==> config.mk <==
export PLATFORM = ihp-sg13g2
export DESIGN_NAME = act_bram_tile_loader
export DESIGN_NICKNAME = d
export VERILOG_FILES = /design/src/rtl/act_bram_tile_loader.sv
export SDC_FILE = /design/constraint.sdc
export NUM_CORES = 1
export LEC_CHECK = 0
export ABC_AREA = 1
export ABC_CLOCK_PERIOD_IN_PS = 2800
export BUFFER_PORTS_ARGS = -buffer_cell sg13g2_buf_1
export CAP_MARGIN = 20
export CORE_MARGIN = 20
export CORE_UTILIZATION = 35
export DETAILED_ROUTE_END_ITERATION = 6
export PLACE_DENSITY = 0.52
export REMOVE_ABC_BUFFERS = 1
export SLEW_MARGIN = 20
export SYNTH_ARGS = -nofsm -noshare
export SYNTH_HDL_FRONTEND = slang
export SYNTH_SLANG_ARGS = --single-unit
==> constraint.sdc <==
create_clock -name clk -period 2.8 [get_ports clk]
set_input_delay 0.56 -clock clk [delete_from_list [all_inputs] [get_ports clk]]
set_output_delay 0.56 -clock clk [all_outputs]
set_load 0.005 [all_outputs]
==> src/rtl/act_bram_tile_loader.sv <==
// Streams a row-major tile from a 32-bit BRAM into ARRAY_N row RAMs,
// absorbing the one-cycle BRAM read latency with a single write-side register stage.
module act_bram_tile_loader #(
    parameter int ARRAY_N    = 8,
    parameter int RAM_SIZE   = 1024,
    parameter int ADDR_WIDTH = $clog2(RAM_SIZE),
    parameter int DATA_WIDTH = 32
) (
    input  logic                       clk,
    input  logic                       reset_n,
    input  logic                       start,
    input  logic [31:0]                bram_base_addr,
    input  logic [$clog2(ARRAY_N):0]   num_rows,
    input  logic [ADDR_WIDTH:0]        row_len,
    input  logic [ADDR_WIDTH-1:0]      ram_base_addr,
    input  logic                       hold,
    output logic [31:0]                bram_addr,
    output logic                       bram_en,
    input  logic [DATA_WIDTH-1:0]      bram_rdata,
    output logic [ARRAY_N-1:0]         ram_w_en,
    output logic [ADDR_WIDTH-1:0]      ram_w_addr,
    output logic [DATA_WIDTH-1:0]      ram_w_data,
    output logic                       busy,
    output logic                       done,
    output logic                       cmd_err
);

    localparam int NRW = $clog2(ARRAY_N) + 1;
    localparam int RW  = (ARRAY_N > 1) ? $clog2(ARRAY_N) : 1;
    localparam int LW  = ADDR_WIDTH + 1;

    localparam logic [NRW-1:0] MAX_ROWS = NRW'(ARRAY_N);
    localparam logic [LW-1:0]  MAX_LEN  = LW'(RAM_SIZE);

    typedef enum logic [1:0] {
        S_IDLE,
        S_ISSUE,
        S_DRAIN,
        S_FIN
    } state_t;

    state_t                r_state;
    state_t                w_next;

    logic [31:0]           r_base;
    logic [NRW-1:0]        r_nrows;
    logic [LW-1:0]         r_rowlen;
    logic [ADDR_WIDTH-1:0] r_rbase;

    logic [RW-1:0]         r_row;
    logic [LW-1:0]         r_col;
    logic [29:0]           r_off;

    logic [31:0]           r_last_addr;
    logic [ARRAY_N-1:0]    r_wen;
    logic [ADDR_WIDTH-1:0] r_waddr;
    logic                  r_cmd_err;

    logic                  w_illegal;
    logic                  w_accept;
    logic                  w_issue;
    logic                  w_last_col;
    logic                  w_last_row;
    logic [31:0]           w_cur_addr;
    logic [ARRAY_N-1:0]    w_onehot;

    assign w_illegal = (num_rows == '0) || (num_rows > MAX_ROWS) ||
                       (row_len == '0) || (row_len > MAX_LEN) ||
                       (bram_base_addr[1:0] != 2'b00);
    assign w_accept   = (r_state == S_IDLE) && start && !w_illegal;
    assign w_issue    = (r_state == S_ISSUE) && !hold;
    assign w_last_col = (r_col == r_rowlen - 1'b1);
    assign w_last_row = (NRW'(r_row) == r_nrows - 1'b1);
    // Running word offset r*row_len+k, so no multiplier is needed.
    assign w_cur_addr = r_base + {r_off, 2'b00};
    assign w_onehot   = ARRAY_N'(1) << r_row;

    assign ram_w_en   = r_wen;
    assign ram_w_addr = r_waddr;
    assign ram_w_data = bram_rdata;
    assign cmd_err    = r_cmd_err;

    always_comb begin
        w_next    = r_state;
        bram_en   = 1'b0;
        bram_addr = r_last_addr;
        busy      = 1'b0;
        done      = 1'b0;
        unique case (r_state)
            S_IDLE: begin
                if (w_accept) w_next = S_ISSUE;
            end
            S_ISSUE: begin
                busy = 1'b1;
                if (w_issue) begin
                    bram_en   = 1'b1;
                    bram_addr = w_cur_addr;
                    if (w_last_col && w_last_row) w_next = S_DRAIN;
                end
            end
            S_DRAIN: begin
                busy   = 1'b1;
                w_next = S_FIN;
            end
            S_FIN: begin
                done   = 1'b1;
                w_next = S_IDLE;
            end
            default: w_next = S_IDLE;
        endcase
    end

    always_ff @(posedge clk) begin
        if (!reset_n) begin
            r_state     <= S_IDLE;
            r_base      <= '0;
            r_nrows     <= '0;
            r_rowlen    <= '0;
            r_rbase     <= '0;
            r_row       <= '0;
            r_col       <= '0;
            r_off       <= '0;
            r_last_addr <= '0;
            r_wen       <= '0;
            r_waddr     <= '0;
            r_cmd_err   <= 1'b0;
        end else begin
            r_state   <= w_next;
            r_cmd_err <= (r_state == S_IDLE) && start && w_illegal;
            if (w_accept) begin
                r_base   <= bram_base_addr;
                r_nrows  <= num_rows;
                r_rowlen <= row_len;
                r_rbase  <= ram_base_addr;
                r_row    <= '0;
                r_col    <= '0;
                r_off    <= '0;
            end
            if (w_issue) begin
                r_last_addr <= w_cur_addr;
                r_off       <= r_off + 30'd1;
                r_waddr     <= r_rbase + r_col[ADDR_WIDTH-1:0];
                if (w_last_col) begin
                    r_col <= '0;
                    r_row <= r_row + 1'b1;
                end else begin
                    r_col <= r_col + 1'b1;
                end
            end
            r_wen <= w_issue ? w_onehot : '0;
        end
    end

endmodule

==> ihp-sg13g2_excerpts/config.mk <==
# From ihp-sg13g2/config.mk (excerpt)
# The design's config.mk overrides what is set with ?=.
export DONT_USE_CELLS += \
sg13g2_lgcp_1 \
sg13g2_sighold \
sg13g2_slgcp_1 \
sg13g2_dfrbp_2
export MIN_ROUTING_LAYER    ?= Metal2
export MAX_ROUTING_LAYER    ?= Metal5
==> ihp-sg13g2_excerpts/tech.lef <==
# From ihp-sg13g2/lef/sg13g2_tech.lef (excerpt)
LAYER Metal2
  TYPE ROUTING ;
  DIRECTION VERTICAL ;
  PITCH 0.48 ;
  WIDTH 0.20 ;
END Metal2
LAYER Metal3
  TYPE ROUTING ;
  DIRECTION HORIZONTAL ;
  PITCH 0.42 ;
  WIDTH 0.20 ;
END Metal3
LAYER Metal4
  TYPE ROUTING ;
  DIRECTION VERTICAL ;
  PITCH 0.48 ;
  WIDTH 0.20 ;
END Metal4
LAYER Metal5
  TYPE ROUTING ;
  DIRECTION HORIZONTAL ;
  PITCH 0.42 ;
  WIDTH 0.20 ;
END Metal5
# From ihp-sg13g2/lef/sg13g2_stdcell.lef (excerpt)
SITE CoreSite
  CLASS CORE ;
  SIZE 0.48 BY 3.78 ;
END CoreSite
==> ihp-sg13g2_excerpts/setRC.tcl <==
# From ihp-sg13g2/setRC.tcl (excerpt)
# kohm/um and pF/um, for estimates until the routed wires are extracted.
set_layer_rc -layer Metal2 -resistance 2.53519E-03 -capacitance 1.69121E-04
set_layer_rc -layer Metal3 -resistance 1.54329E-03 -capacitance 1.82832E-04
set_layer_rc -layer Metal4 -resistance 6.31424E-04 -capacitance 1.66454E-04
set_layer_rc -layer Metal5 -resistance 6.84051E-04 -capacitance 8.57431E-05
set_wire_rc -signal -resistance 2.07259E-03 -capacitance 1.73072E-04
set_wire_rc -clock -resistance 2.48603E-03 -capacitance 1.44812E-04
==> ihp-sg13g2_excerpts/cells.lib <==
/* Excerpt of the cell library that the flow read, with its values unchanged. It holds, for a
   selection of cell families, the type with the most instances after synthesis. Some cells of the
   worst setup path after layout are included. Some of that path's arcs have their delay table, with
   only the index points near the path's slews and loads. Further tables are examples, with their
   first few index points only. Everything else is left out. */
/* ihp-sg13g2/lib/sg13g2_stdcell_typ_1p20V_25C.lib */
library (sg13g2_stdcell_typ_1p20V_25C) {
  delay_model : table_lookup;
  capacitive_load_unit (1,pf);
  leakage_power_unit : "1pW";
  time_unit : "1ns";
  voltage_unit : "1V";
  input_threshold_pct_fall : 50;
  input_threshold_pct_rise : 50;
  nom_temperature : 25;
  nom_voltage : 1.2;
  output_threshold_pct_fall : 50;
  output_threshold_pct_rise : 50;
  slew_lower_threshold_pct_fall : 20;
  slew_lower_threshold_pct_rise : 20;
  slew_upper_threshold_pct_fall : 80;
  slew_upper_threshold_pct_rise : 80;
  operating_conditions (sg13g2_stdcell_typ_1p20V_25C) {
    process : 1;
    temperature : 25;
    voltage : 1.2;
  }
  lu_table_template (TIMING_DELAY_7x7ds1) {
    variable_1 : input_net_transition;
    variable_2 : total_output_net_capacitance;
  }
  power_lut_template (passive_POWER_7x1ds1) {
    variable_1 : input_transition_time;
  }
  cell (sg13g2_a21oi_1) {
    area : 9.072;
    cell_leakage_power : 114.477;
    pin (Y) {
      direction : "output";
      function : "!((A1*A2)+B1)";
      max_capacitance : 0.3;
    }
    pin (A1) {
      direction : "input";
      capacitance : 0.00301392;
    }
    pin (A2) {
      direction : "input";
      capacitance : 0.00304949;
    }
    pin (B1) {
      direction : "input";
      capacitance : 0.00287829;
    }
  }
  cell (sg13g2_buf_2) {
    area : 9.072;
    pin (X) {
      direction : "output";
      function : "A";
      max_capacitance : 0.6;
      timing () {
        related_pin : "A";
        timing_sense : positive_unate;
        timing_type : combinational;
        cell_fall (TIMING_DELAY_7x7ds1) {
          index_1 ("0.0186, 0.0966");
          index_2 ("0.001, 0.0468");
          values ( \
            "0.0610477, 0.122568", \
            "0.0973287, 0.160149" \
          );
        }
      }
    }
    pin (A) {
      direction : "input";
      capacitance : 0.00261926;
    }
  }
  cell (sg13g2_dfrbpq_1) {
    area : 48.9888;
    cell_leakage_power : 510.516;
    pin (Q) {
      direction : "output";
      function : "IQ";
      max_capacitance : 0.3;
    }
    pin (CLK) {
      direction : "input";
      capacitance : 0.00276968;
      internal_power () {
        rise_power (passive_POWER_7x1ds1) {
          index_1 ("0.0186, 0.0966, 0.174");
          values ( \
            "0.0110468, 0.0106605, 0.0106869" \
          );
        }
      }
    }
    pin (D) {
      direction : "input";
      capacitance : 0.00141962;
    }
    pin (RESET_B) {
      direction : "input";
      capacitance : 0.00508666;
    }
    ff (IQ,IQN) {
      clear : "RESET_B'";
      clocked_on : "CLK";
      next_state : "D";
    }
  }
  cell (sg13g2_dfrbpq_2) {
    area : 50.8032;
    pin (Q) {
      direction : "output";
      function : "IQ";
      max_capacitance : 0.6;
      timing () {
        related_pin : "CLK";
        timing_sense : non_unate;
        timing_type : rising_edge;
        cell_rise (TIMING_DELAY_7x7ds1) {
          index_1 ("0.0186, 0.0966");
          index_2 ("0.001, 0.0468");
          values ( \
            "0.167479, 0.239245", \
            "0.205028, 0.276785" \
          );
        }
      }
    }
    pin (CLK) {
      direction : "input";
      capacitance : 0.00277906;
    }
    pin (D) {
      direction : "input";
      capacitance : 0.00142328;
    }
    pin (RESET_B) {
      direction : "input";
      capacitance : 0.00513072;
    }
    ff (IQ,IQN) {
      clear : "RESET_B'";
      clocked_on : "CLK";
      next_state : "D";
    }
  }
  cell (sg13g2_inv_1) {
    area : 5.4432;
    cell_leakage_power : 63.0032;
    pin (Y) {
      direction : "output";
      function : "!(A)";
      max_capacitance : 0.3;
    }
    pin (A) {
      direction : "input";
      capacitance : 0.00286745;
    }
  }
  cell (sg13g2_mux2_1) {
    area : 18.144;
    pin (X) {
      direction : "output";
      function : "(!S*A0)+(S*A1)";
      max_capacitance : 0.3;
      timing () {
        related_pin : "A1";
        timing_sense : positive_unate;
        timing_type : combinational;
        cell_fall (TIMING_DELAY_7x7ds1) {
          index_1 ("0.0186, 0.0966");
          index_2 ("0.001, 0.0234, 0.039");
          values ( \
            "0.0969935, 0.171768, 0.209285", \
            "0.128675, 0.204437, 0.242149" \
          );
        }
      }
    }
    pin (A0) {
      direction : "input";
      capacitance : 0.00278055;
    }
    pin (A1) {
      direction : "input";
      capacitance : 0.00288461;
    }
    pin (S) {
      direction : "input";
      capacitance : 0.00505031;
    }
  }
  cell (sg13g2_nand2_1) {
    area : 7.2576;
    cell_leakage_power : 81.2456;
    pin (Y) {
      direction : "output";
      function : "!(A*B)";
      max_capacitance : 0.3;
    }
    pin (A) {
      direction : "input";
      capacitance : 0.00288593;
    }
    pin (B) {
      direction : "input";
      capacitance : 0.00297812;
    }
  }
  cell (sg13g2_nand3_1) {
    area : 9.072;
    pin (Y) {
      direction : "output";
      function : "!(A*B*C)";
      max_capacitance : 0.3;
      timing () {
        related_pin : "A";
        timing_sense : negative_unate;
        timing_type : combinational;
        cell_fall (TIMING_DELAY_7x7ds1) {
          index_1 ("0.0186, 0.0966");
          index_2 ("0.001, 0.0234, 0.039");
          values ( \
            "0.0439296, 0.180243, 0.273306", \
            "0.0694206, 0.217081, 0.310674" \
          );
        }
      }
    }
    pin (A) {
      direction : "input";
      capacitance : 0.00287977;
    }
    pin (B) {
      direction : "input";
      capacitance : 0.00300949;
    }
    pin (C) {
      direction : "input";
      capacitance : 0.00297917;
    }
  }
  cell (sg13g2_nor2b_1) {
    area : 9.072;
    pin (Y) {
      direction : "output";
      function : "!(A+!B_N)";
      max_capacitance : 0.3;
      timing () {
        related_pin : "B_N";
        timing_sense : positive_unate;
        timing_type : combinational;
        cell_fall (TIMING_DELAY_7x7ds1) {
          index_1 ("0.0186, 0.0966");
          index_2 ("0.001, 0.0234");
          values ( \
            "0.0589287, 0.112919", \
            "0.0923238, 0.147495" \
          );
        }
      }
    }
    pin (A) {
      direction : "input";
      capacitance : 0.00292348;
    }
    pin (B_N) {
      direction : "input";
      capacitance : 0.00226593;
    }
  }
  cell (sg13g2_o21ai_1) {
    area : 9.072;
    cell_leakage_power : 126.64;
    pin (Y) {
      direction : "output";
      function : "!((A1+A2)*B1)";
      max_capacitance : 0.3;
    }
    pin (A1) {
      direction : "input";
      capacitance : 0.00337155;
    }
    pin (A2) {
      direction : "input";
      capacitance : 0.0033406;
    }
    pin (B1) {
      direction : "input";
      capacitance : 0.00320963;
    }
  }
}
# Cells and area after synthesis, for the excerpt's cell types
# synth_cells_by_type
lib_cell,n,total_area_um2
nand2_1,213,1545.9
inv_1,171,930.8
dfrbpq_1,154,7544.3
a21oi_1,117,1061.4
o21ai_1,94,852.8
nand3_1,38,344.7
mux2_1,23,417.3
nor2b_1,16,145.2
buf_2,1,9.1
other types (20),334,3251.3
all cells,1161,16102.6

# Slew, load and delay along the final worst setup path
# Extracted parasitics: loads include the wires, and delays are computed at the effective capacitance, not at the whole load.
# layout_launch
kind,flip-flop to output port
launch_clock_arrival_ns,0.3636
# layout_path_arcs
lib_cell,pins,edge_in_out,wire_delay_in_ns,input_slew_ns,output_load_pF,cell_delay_ns,t_out_ns
dfrbpq_2,CLK to Q,rise to rise,0.0000,0.0254,0.0109,0.1863,0.5499
nand2_2,B to Y,rise to fall,0.0001,0.0363,0.0094,0.0578,0.6078
o21ai_1,A1 to Y,fall to rise,0.0001,0.0423,0.0116,0.1506,0.7585
nand2_2,A to Y,rise to fall,0.0002,0.1454,0.0101,0.0831,0.8418
nand2_2,A to Y,fall to rise,0.0001,0.0607,0.0068,0.0404,0.8823
nand3_1,A to Y,rise to fall,0.0000,0.0313,0.0129,0.1212,1.0035
nand2_2,A to Y,fall to rise,0.0002,0.1280,0.0102,0.0626,1.0663
nand2_2,A to Y,rise to fall,0.0001,0.0503,0.0079,0.0526,1.1190
nand2_2,A to Y,fall to rise,0.0001,0.0400,0.0084,0.0373,1.1564
nand3_1,A to Y,rise to fall,0.0001,0.0313,0.0086,0.0952,1.2517
buf_1,A to X,fall to fall,0.0001,0.0963,0.0035,0.0917,1.3435
buf_1,A to X,fall to fall,0.0000,0.0236,0.0044,0.0631,1.4066
[6 not listed],--,--,--,--,--,--,--
buf_1,A to X,fall to fall,0.0000,0.0205,0.0052,0.0639,1.8718
buf_1,A to X,fall to fall,0.0000,0.0257,0.0051,0.0658,1.9376
buf_1,A to X,fall to fall,0.0000,0.0255,0.0052,0.0660,2.0036
buf_1,A to X,fall to fall,0.0001,0.0259,0.0028,0.0602,2.0640
buf_1,A to X,fall to fall,0.0000,0.0194,0.0029,0.0576,2.1216
buf_1,A to X,fall to fall,0.0000,0.0193,0.0028,0.0573,2.1790
buf_1,A to X,fall to fall,0.0000,0.0190,0.0038,0.0598,2.2388
buf_1,A to X,fall to fall,0.0000,0.0219,0.0042,0.0620,2.3008
buf_1,A to X,fall to fall,0.0000,0.0230,0.0043,0.0626,2.3634
nor2b_1,B_N to Y,fall to fall,0.0000,0.0232,0.0036,0.0671,2.4306
mux2_1,A1 to X,fall to fall,0.0000,0.0254,0.0086,0.1251,2.5557
buf_2,A to X,fall to fall,0.0001,0.0494,0.0074,0.0841,2.6399
# layout_capture
arrival_time_ns,2.6400
t_required_ns,2.2400
setup_slack_ns,-0.4000

==> load_flow_metrics.sql <==
INSERT INTO impl_metrics (metric_group, metric, value, unit) VALUES
('sta', 'rsz0062_at_grt', 'true', ''),
('placed_design', 'place.detailed.instances', '1441', ''),
('global_route', 'maximum_number_of_pins_on_one_net_before_global_route_repair', '17', ''),
('yosys', 'yosys.area.top_type_share', '0.469', ''),
('outcome', 'run_status', 'finished, violations left', ''),
('floorplanning', 'core', '45300', 'um^2'),
('yosys', 'synthDistinctLibCells', '29', ''),
('sta', 'drv_fanout', '1', ''),
('route', 'drc', '0', ''),
('route', 'route.detailed.wl_per_inst', '20.6', 'um'),
('yosys', 'yosysSeqAreaShare', '0.469', ''),
('setup_path', 'timing.critical_path.slowest_cell_delay', '0.19', 'ns'),
('global_route', 'grtUsageTotal', '0.0729', ''),
('outcome', 'failed_checks', 'fanout limit, setup timing', ''),
('yosys', 'avg_inst_size_synth', '13.9', 'um^2'),
('setup_path', 'critical_path_arrival', '2.64', 'ns'),
('setup_path', 'startpoint_type', 'flop', ''),
('placed_design', 'detailedPlace.worstSlack', '-0.0667', 'ns'),
('power', 'power.ir.vdd_worst', '5.98', 'mV'),
('cells_and_area', 'stdcell_count', '1692', ''),
('floorplanning', 'num_io_pins', '179', ''),
('setup_path', 'critical_path.startpoint', 'r_base[2]', ''),
('sta', 'timing.final.setup_violations', '19', ''),
('route', 'antenna_left', '0', ''),
('sta', 'max_freq', '312', 'MHz'),
('clock_tree', 'clk_latency', '0.37', 'ns'),
('power', 'power_consumption', '5840', 'uW'),
('route', 'vias', '8352', ''),
('clock_tree', 'cts-buffers-inserted', '49', ''),
('route', 'top_signal_layer_used', 'Metal5', ''),
('yosys', 'synth_compound_area_frac', '0.139', ''),
('floorplanning', 'nWellTaps', '0', ''),
('placed_design', 'place_area', '18200', 'um^2'),
('cells_and_area', 'diodes', '0', ''),
('yosys', 'synth_comb_area_leader', 'simple AND/OR/NAND/NOR gates', ''),
('route', 'drt_first_iter_violations', '259', ''),
('floorplanning', 'die_w', '254', 'um'),
('yosys', 'synth.largest_area_cell', 'dfrbpq_1', ''),
('cells_and_area', 'fin_util', '0.473', ''),
('floorplanning', 'rows', '56', ''),
('setup_path', 'critical_path.reg2reg.endpoint', 'r_off[13]', ''),
('global_route', 'grt-ovfl-total', '0', ''),
('clock_tree', 'numClockSinks', '154', ''),
('power', 'sw_frac_of_total', '0.167', ''),
('route', 'first_pass_iters', '4', ''),
('setup_path', 'reg2reg_slack', '-0.20', 'ns'),
('sta', 'finClkSkew', '0.00971', 'ns'),
('setup_path', 'worst_ep_required_time', '2.24', 'ns'),
('yosys', 'post_synth_mux_area_share', '0.0259', ''),
('cells_and_area', 'total_nets_final', '1781', ''),
('yosys', 'synth-simple-area-share', '0.218', ''),
('clock_tree', 'tritoncts', 'done', ''),
('global_route', 'first_global_vias', '8958', ''),
('yosys', 'mappedNetlistArea', '16100', 'um^2'),
('yosys', 'post_synth_inst_count', '1161', ''),
('cells_and_area', 'final_cell_mix', 'buf_1, nand2_1, inv_1', ''),
('floorplanning', 'floorplan.die_area', '64800', 'um^2'),
('sta', 'worst_slack', '-0.400', 'ns'),
('sta', 'relSlewSlack', '0.804', ''),
('cells_and_area', 'layout-area-overhead-vs-synth', '33.0', '%'),
('setup_path', 'worst_r2r_path_depth', '38', ''),
('power', 'combinational_group_share_of_total_power', '0.052', ''),
('setup_path', 'end_kind', 'output pin', ''),
('setup_path', 'reg2reg_from', 'r_off[1]', ''),
('floorplanning', 'initial_utilization', '0.355', ''),
('placed_design', 'place_congestion', '0.513', ''),
('global_route', 'grt_first_pass_wirelength', '55.8', 'mm'),
('job', 'maxCapViolations', '0', ''),
('yosys', 'synth_top_cells_by_area', 'dfrbpq_1, nand2_1, a21oi_1', ''),
('route', 'routed_wl', '34.8', 'mm'),
('power', 'p_leak', '1.58', 'uW');
[kinds of logic (layout without fill, tap and decap cells)]
group                  after synthesis  after routing
AND/OR/NAND/NOR                    437            437
buffers and inverters              252            630
AO/OA/AOI/OAI                      235            235
flip-flops                         154            154
XOR/XNOR                            59             59
multiplexers                        23             23
other                                1            154
[worst max-delay path, delay by kind of cell, from the launching register on]
| kind | cells | cell delay, ns |
|---|---|---|
| buffers and inverters | 18 | 1.20 |
| and+or+nand+nor | 9 | 0.62 |
| DFF | 1 | 0.19 |
| AOI/OAI and AO/OA | 1 | 0.15 |
| muxes | 1 | 0.13 |
[power groups by stage]
stage | Sequential, uW | Clock, uW | Combinational (uW)
floorplan | 3080 | 0 | 175
global placement | 3090 | 0 | 283
detailed placement | 3090 | 0 | 283
CTS | 3060 | 2520 | 302
global route | 3060 | 2630 | 350
finish | 3060 | 2470 | 302
[cells in the mapped netlist]
cell type / instances
nand2_1: 213
inv_1: 171
dfrbpq_1: 154
a21oi_1: 117
o21ai_1: 94
buf_1: 78
nor2_1: 78
xnor2_1: 41
nand3_1: 38
and2_1: 27
mux2_1: 23
nand2b_1: 18
xor2_1: 18
nor2b_1: 16
nor2_2: 15
nand2_2: 14
a221oi_1: 13
nor3_1: 9
a21o_1: 5
a22oi_1: 4
nor4_1: 4
a21oi_2: 2
and3_1: 2
nand4_1: 2
buf_2: 1
buf_4: 1
inv_2: 1
nand3b_1: 1
tiehi: 1
[worst min-delay path by stage]
| stage | to | slack (ns) | cells past startpoint |
|---|---|---|---|
| 2_1_floorplan | r_base[0] | 0.26 | 2 |
| 4_1_cts | r_base[0] | 0.28 | 2 |
| 3_3_place_gp | r_base[1] | 0.27 | 2 |
| 5_1_grt | r_base[0] | 0.29 | 2 |
| 3_5_place_dp | r_base[0] | 0.27 | 2 |
| 6_report | r_base[1] | 0.28 | 2 |
[metrics by stage]
| stage | setup TNS, ns | hold slack (ns) |
|---|---|---|
| 2_1_floorplan | -117.04 | 0.257 |
| 3_3_place_gp | -0.0249 | 0.274 |
| 3_5_place_dp | -0.0865 | 0.273 |
| 4_1_cts | -5.85 | 0.281 |
| 5_1_grt | -9.47 | 0.289 |
| 6_report | -3.47 | 0.284 |
[routing by layer]
metal | global-route usage | up-vias
Metal1 | - | 4674
Metal2 | 0.173 | 3530
Metal3 | 0.120 | 124
Metal4 | 0.00174 | 24
Metal5 | 0.00212 | -
[flip-flops by register name, indices dropped and copies added (netlist names), 3 cells and up]
signal,count
r_last_addr,32
r_row,3
r_nrows,4
r_off,30
r_base,32
ram_w_en,8
ram_w_addr,10
r_rowlen,11
r_rbase,10
r_col,11
[area by class of cell]
cell class	count	area, um^2
fillers	2842	23900
flip-flops and latches	154	7550
multi-input cells	754	7200
repair buffers	403	3080
clock buffers	49	1500
tie cells	154	1120
inverters	172	947
clock inverters	6	32.7
[what timing repair did]
action,CTS,global route
pin swaps,10,23
gates resized for setup,47,56
setup buffers,244,107
endpoints found under the setup margin,14,36
Power figures use the tool's default switching activity.
